$ cat config.mk
export PLATFORM = asap7
export DESIGN_NAME = mt_thread_scheduler
export DESIGN_NICKNAME = d
export VERILOG_FILES = /design/src/rtl/mt_thread_scheduler.sv
export SDC_FILE = /design/constraint.sdc
export NUM_CORES = 1
export LEC_CHECK = 0
export BUFFER_PORTS_ARGS = -buffer_cell BUFx2_ASAP7_75t_R
export CORE_ASPECT_RATIO = 1.75
export CORE_MARGIN = 0.75
export CORE_UTILIZATION = 30
export CORNER = WC
export CTS_BUF_LIST = BUFx16f_ASAP7_75t_R
export DETAILED_ROUTE_END_ITERATION = 12
export HOLD_SLACK_MARGIN = 2.0
export PLACE_DENSITY = 0.55
export SYNTH_ARGS = -nofsm -noshare
export SYNTH_HDL_FRONTEND = slang
export SYNTH_SLANG_ARGS = --single-unit
$ cat constraint.sdc
# times in ps, capacitances in fF
create_clock -name clk -period 1342 [get_ports clk]
set_input_delay 67.1 -clock clk [delete_from_list [all_inputs] [get_ports clk]]
set_output_delay 67.1 -clock clk [all_outputs]
set_load 3 [all_outputs]
$ cat src/rtl/mt_thread_scheduler.sv
// Fine-grained round-robin fetch scheduler for the MT MIPS core.
// Tracks READY/BLOCKED/DISABLED per hardware thread and offers one thread id per cycle to fetch.
module mt_thread_scheduler #(
    parameter int unsigned NUM_THREADS = 4,
    parameter int unsigned TID_WIDTH   = 2
) (
    input  logic                   clk,
    input  logic                   rst,
    input  logic [NUM_THREADS-1:0] i_thread_enable,
    input  logic                   i_block_valid,
    input  logic [TID_WIDTH-1:0]   i_block_tid,
    input  logic                   i_unblock_valid,
    input  logic [TID_WIDTH-1:0]   i_unblock_tid,
    input  logic                   i_fetch_ready,
    output logic                   o_fetch_valid,
    output logic [TID_WIDTH-1:0]   o_fetch_tid,
    output logic                   o_squash_valid,
    output logic [TID_WIDTH-1:0]   o_squash_tid,
    output logic [NUM_THREADS-1:0] o_blocked_mask,
    output logic                   o_all_stalled
);

    typedef enum logic [1:0] {
        StReady    = 2'd0,
        StBlocked  = 2'd1,
        StDisabled = 2'd2
    } thread_state_e;

    thread_state_e          state_q [NUM_THREADS];
    thread_state_e          state_d [NUM_THREADS];

    logic [NUM_THREADS-1:0] block_hit;
    logic [NUM_THREADS-1:0] unblock_hit;
    logic [NUM_THREADS-1:0] eligible;
    logic [NUM_THREADS-1:0] blocked_d;
    logic [NUM_THREADS-1:0] blocked_mask_q;
    logic                   ready_any_d;
    logic                   all_stalled_q;

    logic [TID_WIDTH-1:0]   ptr_q, ptr_d;
    logic                   fetch_valid_q, fetch_valid_d;
    logic [TID_WIDTH-1:0]   fetch_tid_q, fetch_tid_d;
    logic                   squash_valid_q, squash_valid_d;
    logic [TID_WIDTH-1:0]   squash_tid_q, squash_tid_d;

    logic                   accept;
    logic [TID_WIDTH-1:0]   arb_base;
    logic [TID_WIDTH-1:0]   arb_cand;
    logic [TID_WIDTH-1:0]   arb_tid;
    logic                   arb_found;

    // Event decode
    always_comb begin
        block_hit   = '0;
        unblock_hit = '0;
        for (int n = 0; n < NUM_THREADS; n++) begin
            block_hit[n]   = i_block_valid && (i_block_tid == TID_WIDTH'(n));
            unblock_hit[n] = i_unblock_valid && (i_unblock_tid == TID_WIDTH'(n));
        end
    end

    // Per-thread next state; disable dominates, then unblock, then block.
    always_comb begin
        ready_any_d = 1'b0;
        blocked_d   = '0;
        eligible    = '0;
        for (int n = 0; n < NUM_THREADS; n++) begin
            state_d[n] = state_q[n];
            if (!i_thread_enable[n]) begin
                state_d[n] = StDisabled;
            end else if (state_q[n] == StDisabled) begin
                state_d[n] = StReady;
            end else begin
                if (unblock_hit[n] && (state_q[n] == StBlocked)) begin
                    state_d[n] = StReady;
                end
                if (block_hit[n] && (state_d[n] == StReady)) begin
                    state_d[n] = StBlocked;
                end
            end
            blocked_d[n] = (state_d[n] == StBlocked);
            if (state_d[n] == StReady) begin
                ready_any_d = 1'b1;
            end
            // A thread hit by a block this cycle must not win the grant.
            eligible[n] = (state_q[n] == StReady) && i_thread_enable[n] && !block_hit[n];
        end
    end

    // Squash only on a real READY->BLOCKED transition.
    always_comb begin
        squash_valid_d = i_block_valid && i_thread_enable[i_block_tid]
                         && (state_q[i_block_tid] == StReady);
        squash_tid_d   = squash_valid_d ? i_block_tid : squash_tid_q;
    end

    // Round-robin search starting one past the base pointer.
    always_comb begin
        accept    = fetch_valid_q && i_fetch_ready;
        arb_base  = accept ? fetch_tid_q : ptr_q;
        arb_found = 1'b0;
        arb_tid   = fetch_tid_q;
        arb_cand  = '0;
        for (int i = 1; i <= NUM_THREADS; i++) begin
            arb_cand = arb_base + TID_WIDTH'(i);
            if (!arb_found && eligible[arb_cand]) begin
                arb_found = 1'b1;
                arb_tid   = arb_cand;
            end
        end
    end

    // Offer handshake
    always_comb begin
        ptr_d         = ptr_q;
        fetch_valid_d = fetch_valid_q;
        fetch_tid_d   = fetch_tid_q;
        if (accept) begin
            ptr_d         = fetch_tid_q;
            fetch_valid_d = arb_found;
            fetch_tid_d   = arb_tid;
        end else if (fetch_valid_q) begin
            // Held offer is withdrawn only if its thread drops out this cycle.
            fetch_valid_d = !(block_hit[fetch_tid_q] || !i_thread_enable[fetch_tid_q]);
        end else begin
            fetch_valid_d = arb_found;
            fetch_tid_d   = arb_tid;
        end
    end

    always_ff @(posedge clk) begin
        if (rst) begin
            for (int n = 0; n < NUM_THREADS; n++) begin
                state_q[n] <= StReady;
            end
            ptr_q          <= TID_WIDTH'(NUM_THREADS - 1);
            fetch_valid_q  <= 1'b0;
            fetch_tid_q    <= '0;
            squash_valid_q <= 1'b0;
            squash_tid_q   <= '0;
            blocked_mask_q <= '0;
            all_stalled_q  <= 1'b0;
        end else begin
            for (int n = 0; n < NUM_THREADS; n++) begin
                state_q[n] <= state_d[n];
            end
            ptr_q          <= ptr_d;
            fetch_valid_q  <= fetch_valid_d;
            fetch_tid_q    <= fetch_tid_d;
            squash_valid_q <= squash_valid_d;
            squash_tid_q   <= squash_tid_d;
            blocked_mask_q <= blocked_d;
            all_stalled_q  <= !ready_any_d;
        end
    end

    assign o_fetch_valid  = fetch_valid_q;
    assign o_fetch_tid    = fetch_tid_q;
    assign o_squash_valid = squash_valid_q;
    assign o_squash_tid   = squash_tid_q;
    assign o_blocked_mask = blocked_mask_q;
    assign o_all_stalled  = all_stalled_q;

endmodule

# Word level (Yosys, flattened, before mapping)
# Memories as Yosys holds them, arrays and structs flattened.
# Cells that the tools add are included.
[totals] register_bits=13 ramBits=8 input_bits=13 out_inout_bits=11 wordCells=158 n_memories=1
[mem_list] memory="state_q" depth=4 width=2 rd=5 rd_ports_with_merged_regs=0 wr=4 line_no="29" rtl="thread_state_e state_q [NUM_THREADS];"
[classes] addsub=3 order_cmp=6 eq_ne=19 muxes=62 bitwise_logic=4 reduce_logical=56
[ops] operator="$mux W2" n=35
[ops] operator="$logic_and A1 B1 Y1" n=30
[ops] operator="$logic_not A2 Y1" n=15
[ops] operator="$eq A2 B1 Y1 const B" n=10
[ops] operator="$mux W1" n=20
[ops] operator="$lt A2 B3 Y1 const B" n=6
[ops] operator="$eq A2 B2 Y1 const B" n=8
[ops] operator="$bmux W1 S2" n=7
[ops] operator="$logic_not A1 Y1" n=10
[ops] operator="$add A2 B2 Y2 const B" n=2
[ops] operator="$or A1 B1 Y1" n=4
[ops] operator="$add A2 B1 Y2 const B" n=1
[ops] operator="$ne A2 B1 Y1 const B" n=1
[ops] operator="$logic_or A1 B1 Y1" n=1

# Depth between registers and ports, before layout
# Gate-level depths: netlist of the first run.
[logic_depth] depth_word=18 ltp_mapped=9 depth_no_buf=7

# Worst setup path before layout of the first run
# No wires, ideal clock.
[synth_path] kind="in2reg" startpoint="input i_block_valid" endpoint="register fetch_tid_q[0], in the netlist o_fetch_tid[0]" setup_ps=26.9 arrival_ps=424.2 required_ps=1315.1 setup_slack_ps=891.0 stages=9 n_path_buf=2 cell_sequence="BUFx6f -> AND3x2 -> OR3x2 -> OA211x2 -> OAI21x1 -> AND4x2 -> XNOR2x1 -> OA211x2 -> BUFx6f"
[synth_between] elab_chain_len=17 elab_cells_between_ends=35
[synth_rtl] element="start: declaration" line_no="10" rtl="input logic i_block_valid,"
[synth_rtl] element="$logic_and A1 B1 Y1" line_no="57" rtl="block_hit[n] = i_block_valid && (i_block_tid == TID_WIDTH'(n));"
[synth_rtl] element="$logic_not A1 Y1" line_no="86" rtl="eligible[n] = (state_q[n] == StReady) && i_thread_enable[n] && !block_hit[n];"
[synth_rtl] element="$logic_and A1 B1 Y1" line_no="86"
[synth_rtl] element="$bmux W1 S2" line_no="106" rtl="if (!arb_found && eligible[arb_cand]) begin"
[synth_rtl] element="$mux W1 (implied by the code)" line_no="106"
[synth_rtl] element="$mux W1" line_no="106"
[synth_rtl] element="$logic_not A1 Y1" line_no="106"
[synth_rtl] element="$logic_and A1 B1 Y1" line_no="106"
[synth_rtl] element="$mux W1" line_no="106"
[synth_rtl] element="$logic_not A1 Y1" line_no="106"
[synth_rtl] element="$logic_and A1 B1 Y1" line_no="106"
[synth_rtl] element="$mux W1" line_no="106"
[synth_rtl] element="$logic_not A1 Y1" line_no="106"
[synth_rtl] element="$logic_and A1 B1 Y1" line_no="106"
[synth_rtl] element="$mux W2 (*)" line_no="106"
[synth_rtl] element="$mux W2" line_no="122" rtl="end else if (fetch_valid_q) begin"
[synth_rtl] element="$mux W2 (*)" line_no="118" rtl="if (accept) begin"
[synth_rtl] element="end signal: assignment" line_no="149" rtl="fetch_tid_q <= fetch_tid_d;"
[synth_rtl] element="end: declaration" line_no="42" rtl="logic [TID_WIDTH-1:0] fetch_tid_q, fetch_tid_d;"
# Every way passes the cells marked *; elsewhere a longest branch is shown, timed or not. The select of a mux whose other input is x is not followed.
# A chain may end at the register's enable or synchronous reset.

# Final worst setup path of the first run
[layout_path] startpoint="register fetch_tid_q[0], in the netlist o_fetch_tid[0]" endpoint="register fetch_tid_q[0], in the netlist o_fetch_tid[0]"
[layout_between] elab_chain_len=16 elab_cells_between_ends=27
[layout_rtl] element="$mux W2"
[layout_rtl] element="$add A2 B1 Y2" line_no="105" rtl="arb_cand = arb_base + TID_WIDTH'(i);"
[layout_rtl] element="$bmux W1 S2" line_no="106"
[layout_rtl] element="$mux W1 (implied by the code)" line_no="106"
[layout_rtl] element="$mux W1" line_no="106"
[layout_rtl] element="$logic_not A1 Y1" line_no="106"
[layout_rtl] element="$logic_and A1 B1 Y1" line_no="106"
[layout_rtl] element="$mux W1" line_no="106"
[layout_rtl] element="$logic_not A1 Y1" line_no="106"
[layout_rtl] element="$logic_and A1 B1 Y1" line_no="106"
[layout_rtl] element="$mux W1" line_no="106"
[layout_rtl] element="$logic_not A1 Y1" line_no="106"
[layout_rtl] element="$logic_and A1 B1 Y1" line_no="106"
[layout_rtl] element="$mux W2 (*)" line_no="106"
[layout_rtl] element="$mux W2" line_no="122"
[layout_rtl] element="$mux W2 (*)" line_no="118"
# Marks and branches as above.

==> results of run 1 <==
[area by class of cell]
| type | instances | share of cell area |
|---|---|---|
| multi-input combinational | 114 | 0.499 |
| tap | 80 | 0.0958 |
| sequential | 21 | 0.251 |
| inverter | 23 | 0.0425 |
| timing repair buffer | 23 | 0.0689 |
| clock buffer | 3 | 0.0395 |
| clock inverter | 1 | 0.00240 |
[per-stage QoR]
step	hold WS (ps)	instances	instance area (µm²)	total power, mW	worst slack, ps
global route	53.9	265	24.3	0.0487	887
floorplan	70.0	168	20.3	0.0280	891
detailed placement	109	261	23.3	0.0295	866
finish	53.2	265	24.3	0.0471	899
CTS	52.9	265	24.3	0.0475	901
global placement	109	261	23.3	0.0295	869
[per-layer routing]
layer  vias up  GRT usage
M1         617          -
M2         783     0.0915
M3          49      0.145
M4          22     0.0120
M5           0     0.0285
M6           0          0
M7           -          0
[critical path, delay by kind of cell (launching register included)]
family / cells / cell delay [ps]
and+or+nand+nor: 4 / 203
DFF: 1 / 114
AOI/OAI and AO/OA: 1 / 42
xor gates and xnor gates: 1 / 34
buffers and inverters: 1 / 31
[worst paths after layout]
check	start	end	slack (ps)	cells past startpoint
max	o_fetch_tid[0]	o_fetch_tid[0]	899	7
min	i_thread_enable[1]	state_q[1][0]	53	2
max reg2reg	o_fetch_tid[0]	o_fetch_tid[0]	899	7
min reg2reg	state_q[3][0]	state_q[3][1]	118	2
[power breakdown]
part	internal (mW)	leakage (nW)	total [mW]	switching [mW]
logic	0.00567	186	0.0121	0.00621
clock network	0.0122	21.9	0.0180	0.00571
registers	0.0160	57.9	0.0171	0.00106
[flip-flops by register name, indices dropped and copies added (netlist names)]
register and count:
ptr_q 2, o_fetch_valid 1, o_all_stalled 1, o_squash_valid 1, o_fetch_tid 2, o_blocked_mask 4, o_squash_tid 2, state_q 8
[synthesized netlist by cell type (2+ instances only)]
cell and n:
AOI211x1 2, INVx2 2, OA211x2 8, AND3x1 14, OA31x2 2, NAND2x1 13, OR4x1 4, OA21x2 13
DFFHQNx1 21, AO21x1 6, OR3x1 5, NAND3x1 2, AND4x1 5, AO32x1 2, BUFx2 6, AO221x1 3
AND2x2 10, NOR2x1 10, BUFx6f 2, AO31x2 2, OAI21x1 5, INVx1 21
[cell families (layout without fill, tap and decap cells)]
logic type             Yosys count  count (layout)  synth area share
AO/OA/AOI/OAI                   46              46             0.285
flip-flops                      21              21             0.301
XOR/XNOR                         1               1           0.00861
AND/OR/NAND/NOR                 67              67             0.305
buffers and inverters           33              50             0.100
==> run metrics, run 1 <==
crit path cell chain=INVx2 > OR3x1 > NAND2x1 > OR4x1 > AND4x2 > XNOR2x1 > OA211x2; ratio of cells with drive above 1 in the final layout=0.378; CTS Buf Count=3; via count=1471; clk_skew=2.72 ps; final-report hold violation count=0; setup tns final=0 ps; M2 Wirelength=127 µm; Detailed Route WL=417 µm; vias in the first global route=1434; fmax=2260 MHz; Synth top area share=0.301; FP Rows=40; Synth Net Count=181; critical setup path kind=register to register; CTS root buf=BUFx16f; P per Cell Area=1940 mW/mm²; Mapped Cells=168; Worst-path clk slew=16 ps; crit path time final=443 ps; Ys Warns=1; die width=7.72 µm; final core utilization=0.363; PortBufs=23; status=complete, no violations; Vias per Instance=5.55; DRT iter0 DRCs=18; Storage cell area=6.12 µm²; Initial Util=0.303; largest net degree at the start of global routing=15; Fillers=363; CP max stage cell=DFFHQNx1; Req. time, crit path=1375 ps; Net count, final=199; remaining global-route overflow=0; most frequent cells in the layout=BUFx2, INVx1, DFFHQNx1; Ant. Diodes=0; post-synthesis sequential area ratio=0.301; TritonCTS clock tree=built; Layout area overhead=19.8%; RSZ-0062 raised after global routing=false; Post-CTS Hold Fix Bufs=0; ys async rst share=0; drt pass-1 iters=2; Tcrit/Tclk final=0.330; FF+latch count, synth=21; Worst setup SP type=register; die height=12.4 µm; uppermost layer routed=M5; Distinct cells, synth=32; Post-CTS Setup Bufs=0; most common cell after layout, fill and taps aside=BUFx2; Pins Over Slew Limit=0; Avg Synthesized Cell Area=0.121 µm²; worst slew pin tran=101 ps; final setup vio count=0; worst vdd ir=0.000613 V; hpwl dp=348 µm; residual DRC count=0; M4 WL=14 µm; Max Cap Viol=0; delay of the slowest critical-path stage=114 ps; CTS sink count=21; gr usage total=0.0578; Slew HR=0.685; Main synth FF type=DFFHQNx1; P_leak=265 nW; mapped cell area=20.3 µm²; htree depth=1; footprint of the multi-input gates=12.2 µm²; I/O Pins=24; leading area contributor after synthesis=DFFHQNx1; WL/cell=1.57 µm; Clock Latency Late Sink=52 ps; crit path max fanout=6; routed wl M3=254 µm; Worst Setup End Kind=register; Arr. time, crit path=476 ps; gpl congestion=0.513; die area=95.7 µm²; core area=67.1 µm²; post-CTS sizing=0; Min-Delay Path Class=input pin to register; clock buffer depth=2; Final ANT Viol Nets=0; global-route wire length before repair=661 µm; top post-synthesis cells by area=DFFHQNx1, OA21x2, AND3x1
No activity file was read; power rests on OpenSTA's default activity.
==> run 2, diff against run 1 <==
==> constraint.sdc (replaced) <==
# times in ps, capacitances in fF
create_clock -name clk -period 430 [get_ports clk]
set_input_delay 21.5 -clock clk [delete_from_list [all_inputs] [get_ports clk]]
set_output_delay 21.5 -clock clk [all_outputs]
set_load 3 [all_outputs]
==> run metrics, run 2 (same netlist as run 1, synthesis figures left out) <==
drt pass-1 iters=3 (+1); FP Rows=40 (unchanged); PortBufs=23 (unchanged); internal power=0.108 mW (+220%); gr usage total=0.0593 (+0.00151); delay of the slowest critical-path stage=86 ps (-28 ps); status=complete, no violations; crit-path most repeated cell=OA211x2; Post-CTS Hold Fix Bufs=0 (unchanged); P_leak=283 nW (+6.8%); sequential share of power=0.351 (-0.012); TritonCTS clock tree=built; post-route cell area=25.5 µm² (+4.8%); Tot Pwr=0.148 mW (+210%); Pins Over Slew Limit=0 (unchanged); WHS=8.10 ps (-45.1 ps); WL/cell=1.49 µm (-5.5%); Final ANT Viol Nets=0 (unchanged); fmax=2460 MHz (+9.0%); crit path cell chain=NAND2x1 > OR3x2 > OA211x2 > OAI21x1 > AND4x2 > XNOR2x1 > OA211x2; worst slew pin tran=91.9 ps (-8.78 ps); largest net degree at the start of global routing=13 (-2); residual DRC count=0 (unchanged); final-report hold violation count=0 (unchanged); clock buffer depth=2 (unchanged); ratio of cells with drive above 1 in the final layout=0.423 (+0.0445); power share of the clock group=0.370 (-0.011); htree depth=1 (unchanged); crit path max fanout=7 (+1); CTS sink count=21 (unchanged); Req. time, crit path=462 ps (-913 ps); final setup vio count=0 (unchanged); Min-Delay Path Class=input pin to register; hpwl dp=359 µm (+3.3%); most frequent cells in the layout=BUFx2, INVx1, DFFHQNx1; Detailed Route WL=418 µm (+0.24%); switching share of power=0.270 (-0.00569); Worst Setup End Kind=register; post-CTS sizing=0 (unchanged); CTS root buf=BUFx16f; placed cell area=24.5 µm² (+5.1%); setup tns final=0 ps (unchanged); I/O Pins=24 (unchanged); clk_skew=2.42 ps (-0.308 ps); remaining global-route overflow=0 (unchanged); RSZ-0062 raised after global routing=false; Initial Util=0.303 (unchanged); Net count, final=215 (+8.0%); Clock Latency Late Sink=51 ps (about the same); switching power=0.0399 mW (+210%); worst vdd ir=0.00208 V (+240%); Worst-path clk slew=15 ps (about the same); Top reg by flops=state_q; CTS Buf Count=3 (unchanged); Post-CTS Setup Bufs=0 (unchanged); vias in the first global route=1557 (+8.6%); Vias per Instance=5.42 (-2.4%); via count=1522 (+3.5%); global-route wire length before repair=684 µm (+3.5%); Ant. Diodes=0 (unchanged); P per Cell Area=5810 mW/mm² (+200%); Layout area overhead=25.5%; Arr. time, crit path=439 ps (-38 ps); CP max stage cell=DFFHQNx1; DRT iter0 DRCs=34 (+16); Worst setup SP type=register; crit path time final=407 ps (-36.5 ps); final core utilization=0.380 (+0.0174); die area=95.7 µm² (unchanged); core area=67.1 µm² (unchanged); gpl congestion=0.492 (-4.0%); critical setup path kind=register to register; max FFs per register=8 (unchanged); die width=7.72 µm (unchanged); die height=12.4 µm (unchanged); Tcrit/Tclk final=0.946 (+0.616); Max Cap Viol=0 (unchanged); Gate power share=0.279 (+0.023); most common cell after layout, fill and taps aside=BUFx2; Slew HR=0.713 (+0.0274); R2R Setup Slk=23 ps (-876 ps)
## run 2: cell count changes in the layout (fill, tap and decap cells not counted)
| cell | before | now |
|---|---|---|
| INVx3 | 0 | 1 |
| INVx2 | 3 | 1 |
| BUFx2 | 23 | 39 |
| INVx1 | 21 | 22 |
## run 2: per-layer routing
layer | part of all wire | vias to the layer above | global-route usage | routed length, µm
M7 | 0 | - | 0 | 0
M6 | 0 | 0 | 0 | 0
M5 | 0.050 | 0 | 0.0299 | 21
M4 | 0.031 | 20 | 0.0120 | 13
M3 | 0.61 | 47 | 0.153 | 257
M2 | 0.30 | 806 | 0.0877 | 126
M1 | - | 649 | - | -
## run 2: power by group through the flow
stage / sequential (mW) / clock [mW] / combinational (mW)
global placement: 0.0531 / 0 / 0.0417
finish: 0.0520 / 0.0548 / 0.0413
detailed placement: 0.0531 / 0 / 0.0415
global route: 0.0522 / 0.0575 / 0.0436
CTS: 0.0521 / 0.0559 / 0.0416
floorplan: 0.0532 / 0 / 0.0343
## run 2: critical path: cells and delay by family (launching register included)
| kind | cells | cell delay (ps) |
|---|---|---|
| xor gates and xnor gates | 1 | 33 |
| and+or+nand+nor | 3 | 147 |
| DFF | 1 | 86 |
| AOI/OAI and AO/OA | 3 | 121 |
## run 2: metrics by stage
stage | setup WS [ps] | cells
finish | 23.3 | 281
global route | 13.6 | 281
CTS | 23.6 | 281
detailed placement | 19.1 | 277
global placement | 19.2 | 277
floorplan | -5.06 | 168
## run 2: final cells by class
cell class	instances	area (µm²)
flip-flops and latches	21	6.12
multi-input cells	114	12.2
repair buffers	39	2.84
inverters	23	1.05
clock buffers	3	0.962
fillers	385	41.6
clock inverters	1	0.0437
well taps	80	2.33
## run 2: worst paths after layout
check,startpoint,end,depth (start not counted)
setup / recovery,state_q[3][0],o_fetch_tid[0],7
hold / removal,i_thread_enable[1],state_q[1][0],2
setup reg to reg,state_q[3][0],o_fetch_tid[0],7
hold reg to reg,state_q[3][0],state_q[3][1],2
==> run 3, diff against run 2 <==
--- a/config.mk
+++ b/config.mk
@@ -8,12 +8,12 @@
 export BUFFER_PORTS_ARGS = -buffer_cell BUFx2_ASAP7_75t_R
 export CORE_ASPECT_RATIO = 1.75
 export CORE_MARGIN = 0.75
-export CORE_UTILIZATION = 30
+export CORE_UTILIZATION = 48
 export CORNER = WC
 export CTS_BUF_LIST = BUFx16f_ASAP7_75t_R
 export DETAILED_ROUTE_END_ITERATION = 12
 export HOLD_SLACK_MARGIN = 2.0
-export PLACE_DENSITY = 0.55
+export PLACE_DENSITY = 0.77
 export SYNTH_ARGS = -nofsm -noshare
 export SYNTH_HDL_FRONTEND = slang
 export SYNTH_SLANG_ARGS = --single-unit
==> constraint.sdc (replaced) <==
# times in ps, capacitances in fF
create_clock -name clk -period 430 [get_ports clk]
set_input_delay 86 -clock clk [delete_from_list [all_inputs] [get_ports clk]]
set_output_delay 86 -clock clk [all_outputs]
set_load 3 [all_outputs]
==> run metrics, run 3 (same netlist as run 1, synthesis figures left out) <==
vias in the first global route=1697 (+9.0%); crit path max fanout=6 (-1); Detailed Route WL=423 µm (+1.2%); core area=40.7 µm² (-39%); power share of the clock group=0.368 (-0.002); final-report hold violation count=0 (unchanged); CTS sink count=21 (unchanged); hpwl dp=353 µm (-1.8%); Post-CTS Setup Bufs=0 (unchanged); post-route cell area=26.2 µm² (+2.6%); P_leak=300 nW (+6.0%); Vias per Instance=5.89 (+8.7%); TritonCTS clock tree=built; Ant. Diodes=0 (unchanged); RSZ-0062 raised after global routing=false; Cell Count, Final, Fillers Out=279 (-0.71%); setup ws final=13.7 ps (-9.53 ps); M2 Wirelength=127 µm (+0.79%); die width=6.42 µm (-17%); clk_skew=2.23 ps (-0.187 ps); FP Rows=31 (-23%); Min-Delay Path Class=input pin to register; gpl congestion=0.524 (+6.4%); most frequent cells in the layout=BUFx2, INVx1, DFFHQNx1; CTS root buf=BUFx16f; Top reg by flops=state_q; M4 WL=18 µm (+38%); most common cell after layout, fill and taps aside=BUFx2; remaining global-route overflow=0 (unchanged); I/O Pins=24 (unchanged); sequential share of power=0.346 (-0.005); clock buffer depth=2 (unchanged); Initial Util=0.500 (+0.197); Layout area overhead=28.8%; global-route wire length before repair=703 µm (+2.8%); Worst-path clk slew=16 ps (about the same); final core utilization=0.643 (+0.263); Req. time, crit path=461 ps (about the same); Slew HR=0.708 (-0.00443); pre-CTS WS=-16.6 ps (-35.8 ps); Pins Over Slew Limit=0 (unchanged); reg2reg start=o_fetch_valid; Tot Pwr=0.150 mW (+1.5%); largest net degree at the start of global routing=13 (unchanged); switching share of power=0.272 (+0.00214); min-delay src=i_thread_enable[3]; htree depth=1 (unchanged); Worst Setup End Kind=register; via count=1643 (+8.0%); Final ANT Viol Nets=0 (unchanged); Clock Latency Late Sink=51 ps (about the same); CTS Buf Count=3 (unchanged); P per Cell Area=5740 mW/mm² (-1.1%); Gate power share=0.286 (+0.007); PortBufs=23 (unchanged); gr usage total=0.0858 (+0.0265); residual DRC count=0 (unchanged); critical setup path kind=register to register; drt pass-1 iters=3 (unchanged); Tcrit/Tclk final=0.968 (+0.0222); Inst Count DP=275 (-0.72%); Max Cap Viol=0 (unchanged); status=complete, no violations; WL/cell=1.52 µm (+1.9%); setup tns final=0 ps (unchanged); worst vdd ir=0.00313 V (+50%); Crit. Startpoint=o_fetch_valid; switching power=0.0409 mW (+2.3%); Net count, final=231 (+7.4%); crit path time final=416 ps (+9.53 ps); WHS=74.3 ps (+66.2 ps); internal power=0.109 mW (+1.2%); final setup vio count=0 (unchanged); Post-CTS Hold Fix Bufs=0 (unchanged); worst slew pin tran=93.3 ps (+1.42 ps); routed wl M3=259 µm (+0.78%); die height=10.1 µm (-18%); Worst setup SP type=register; post-CTS sizing=0 (unchanged); placed cell area=25.2 µm² (+2.6%); ratio of cells with drive above 1 in the final layout=0.470 (+0.0472); fmax=2400 MHz (-2.3%); DRT iter0 DRCs=28 (-18%); Arr. time, crit path=448 ps (+9 ps); max FFs per register=8 (unchanged); die area=64.9 µm² (-32%)
-- run 3: power groups by stage --
stage               Sequential, mW  Clock (mW)  Combinational [mW]
finish                      0.0519      0.0553              0.0430
global placement            0.0530           0              0.0418
detailed placement          0.0530           0              0.0425
floorplan                   0.0531           0              0.0338
CTS                         0.0520      0.0558              0.0429
global route                0.0521      0.0575              0.0450
-- run 3: layout make-up --
class	instances	area, µm²
clock buffer	3	0.962
fill	237	14.5
timing repair buffer	55	4.02
inverter	23	1.04
tap	62	1.81
clock inverter	1	0.0583
sequential	21	6.12
multi-input combinational	114	12.2
-- run 3: path summary, 6_finish.rpt --
path | depth (start not counted) | to | slack [ps]
setup reg to reg | 6 | o_fetch_tid[0] | 14
setup / recovery | 6 | o_fetch_tid[0] | 14
hold reg to reg | 2 | state_q[3][1] | 118
hold / removal | 2 | state_q[3][0] | 74
-- run 3: layer usage --
layer | vias up | part of all wire | global-route usage
M2 | 879 | 0.30 | 0.132
M4 | 16 | 0.043 | 0.0188
M5 | 0 | 0.038 | 0.0291
M1 | 682 | - | -
M7 | - | 0 | 0
M3 | 66 | 0.61 | 0.226
M6 | 0 | 0 | 0
-- run 3: critical path: stages (launching register included) --
cell,delay [ps]
DFFHQNx1,106
OR3x1,81
NAND2x1,46
OR4x1,33
AND4x2,55
XNOR2x1,34
OA211x2,41
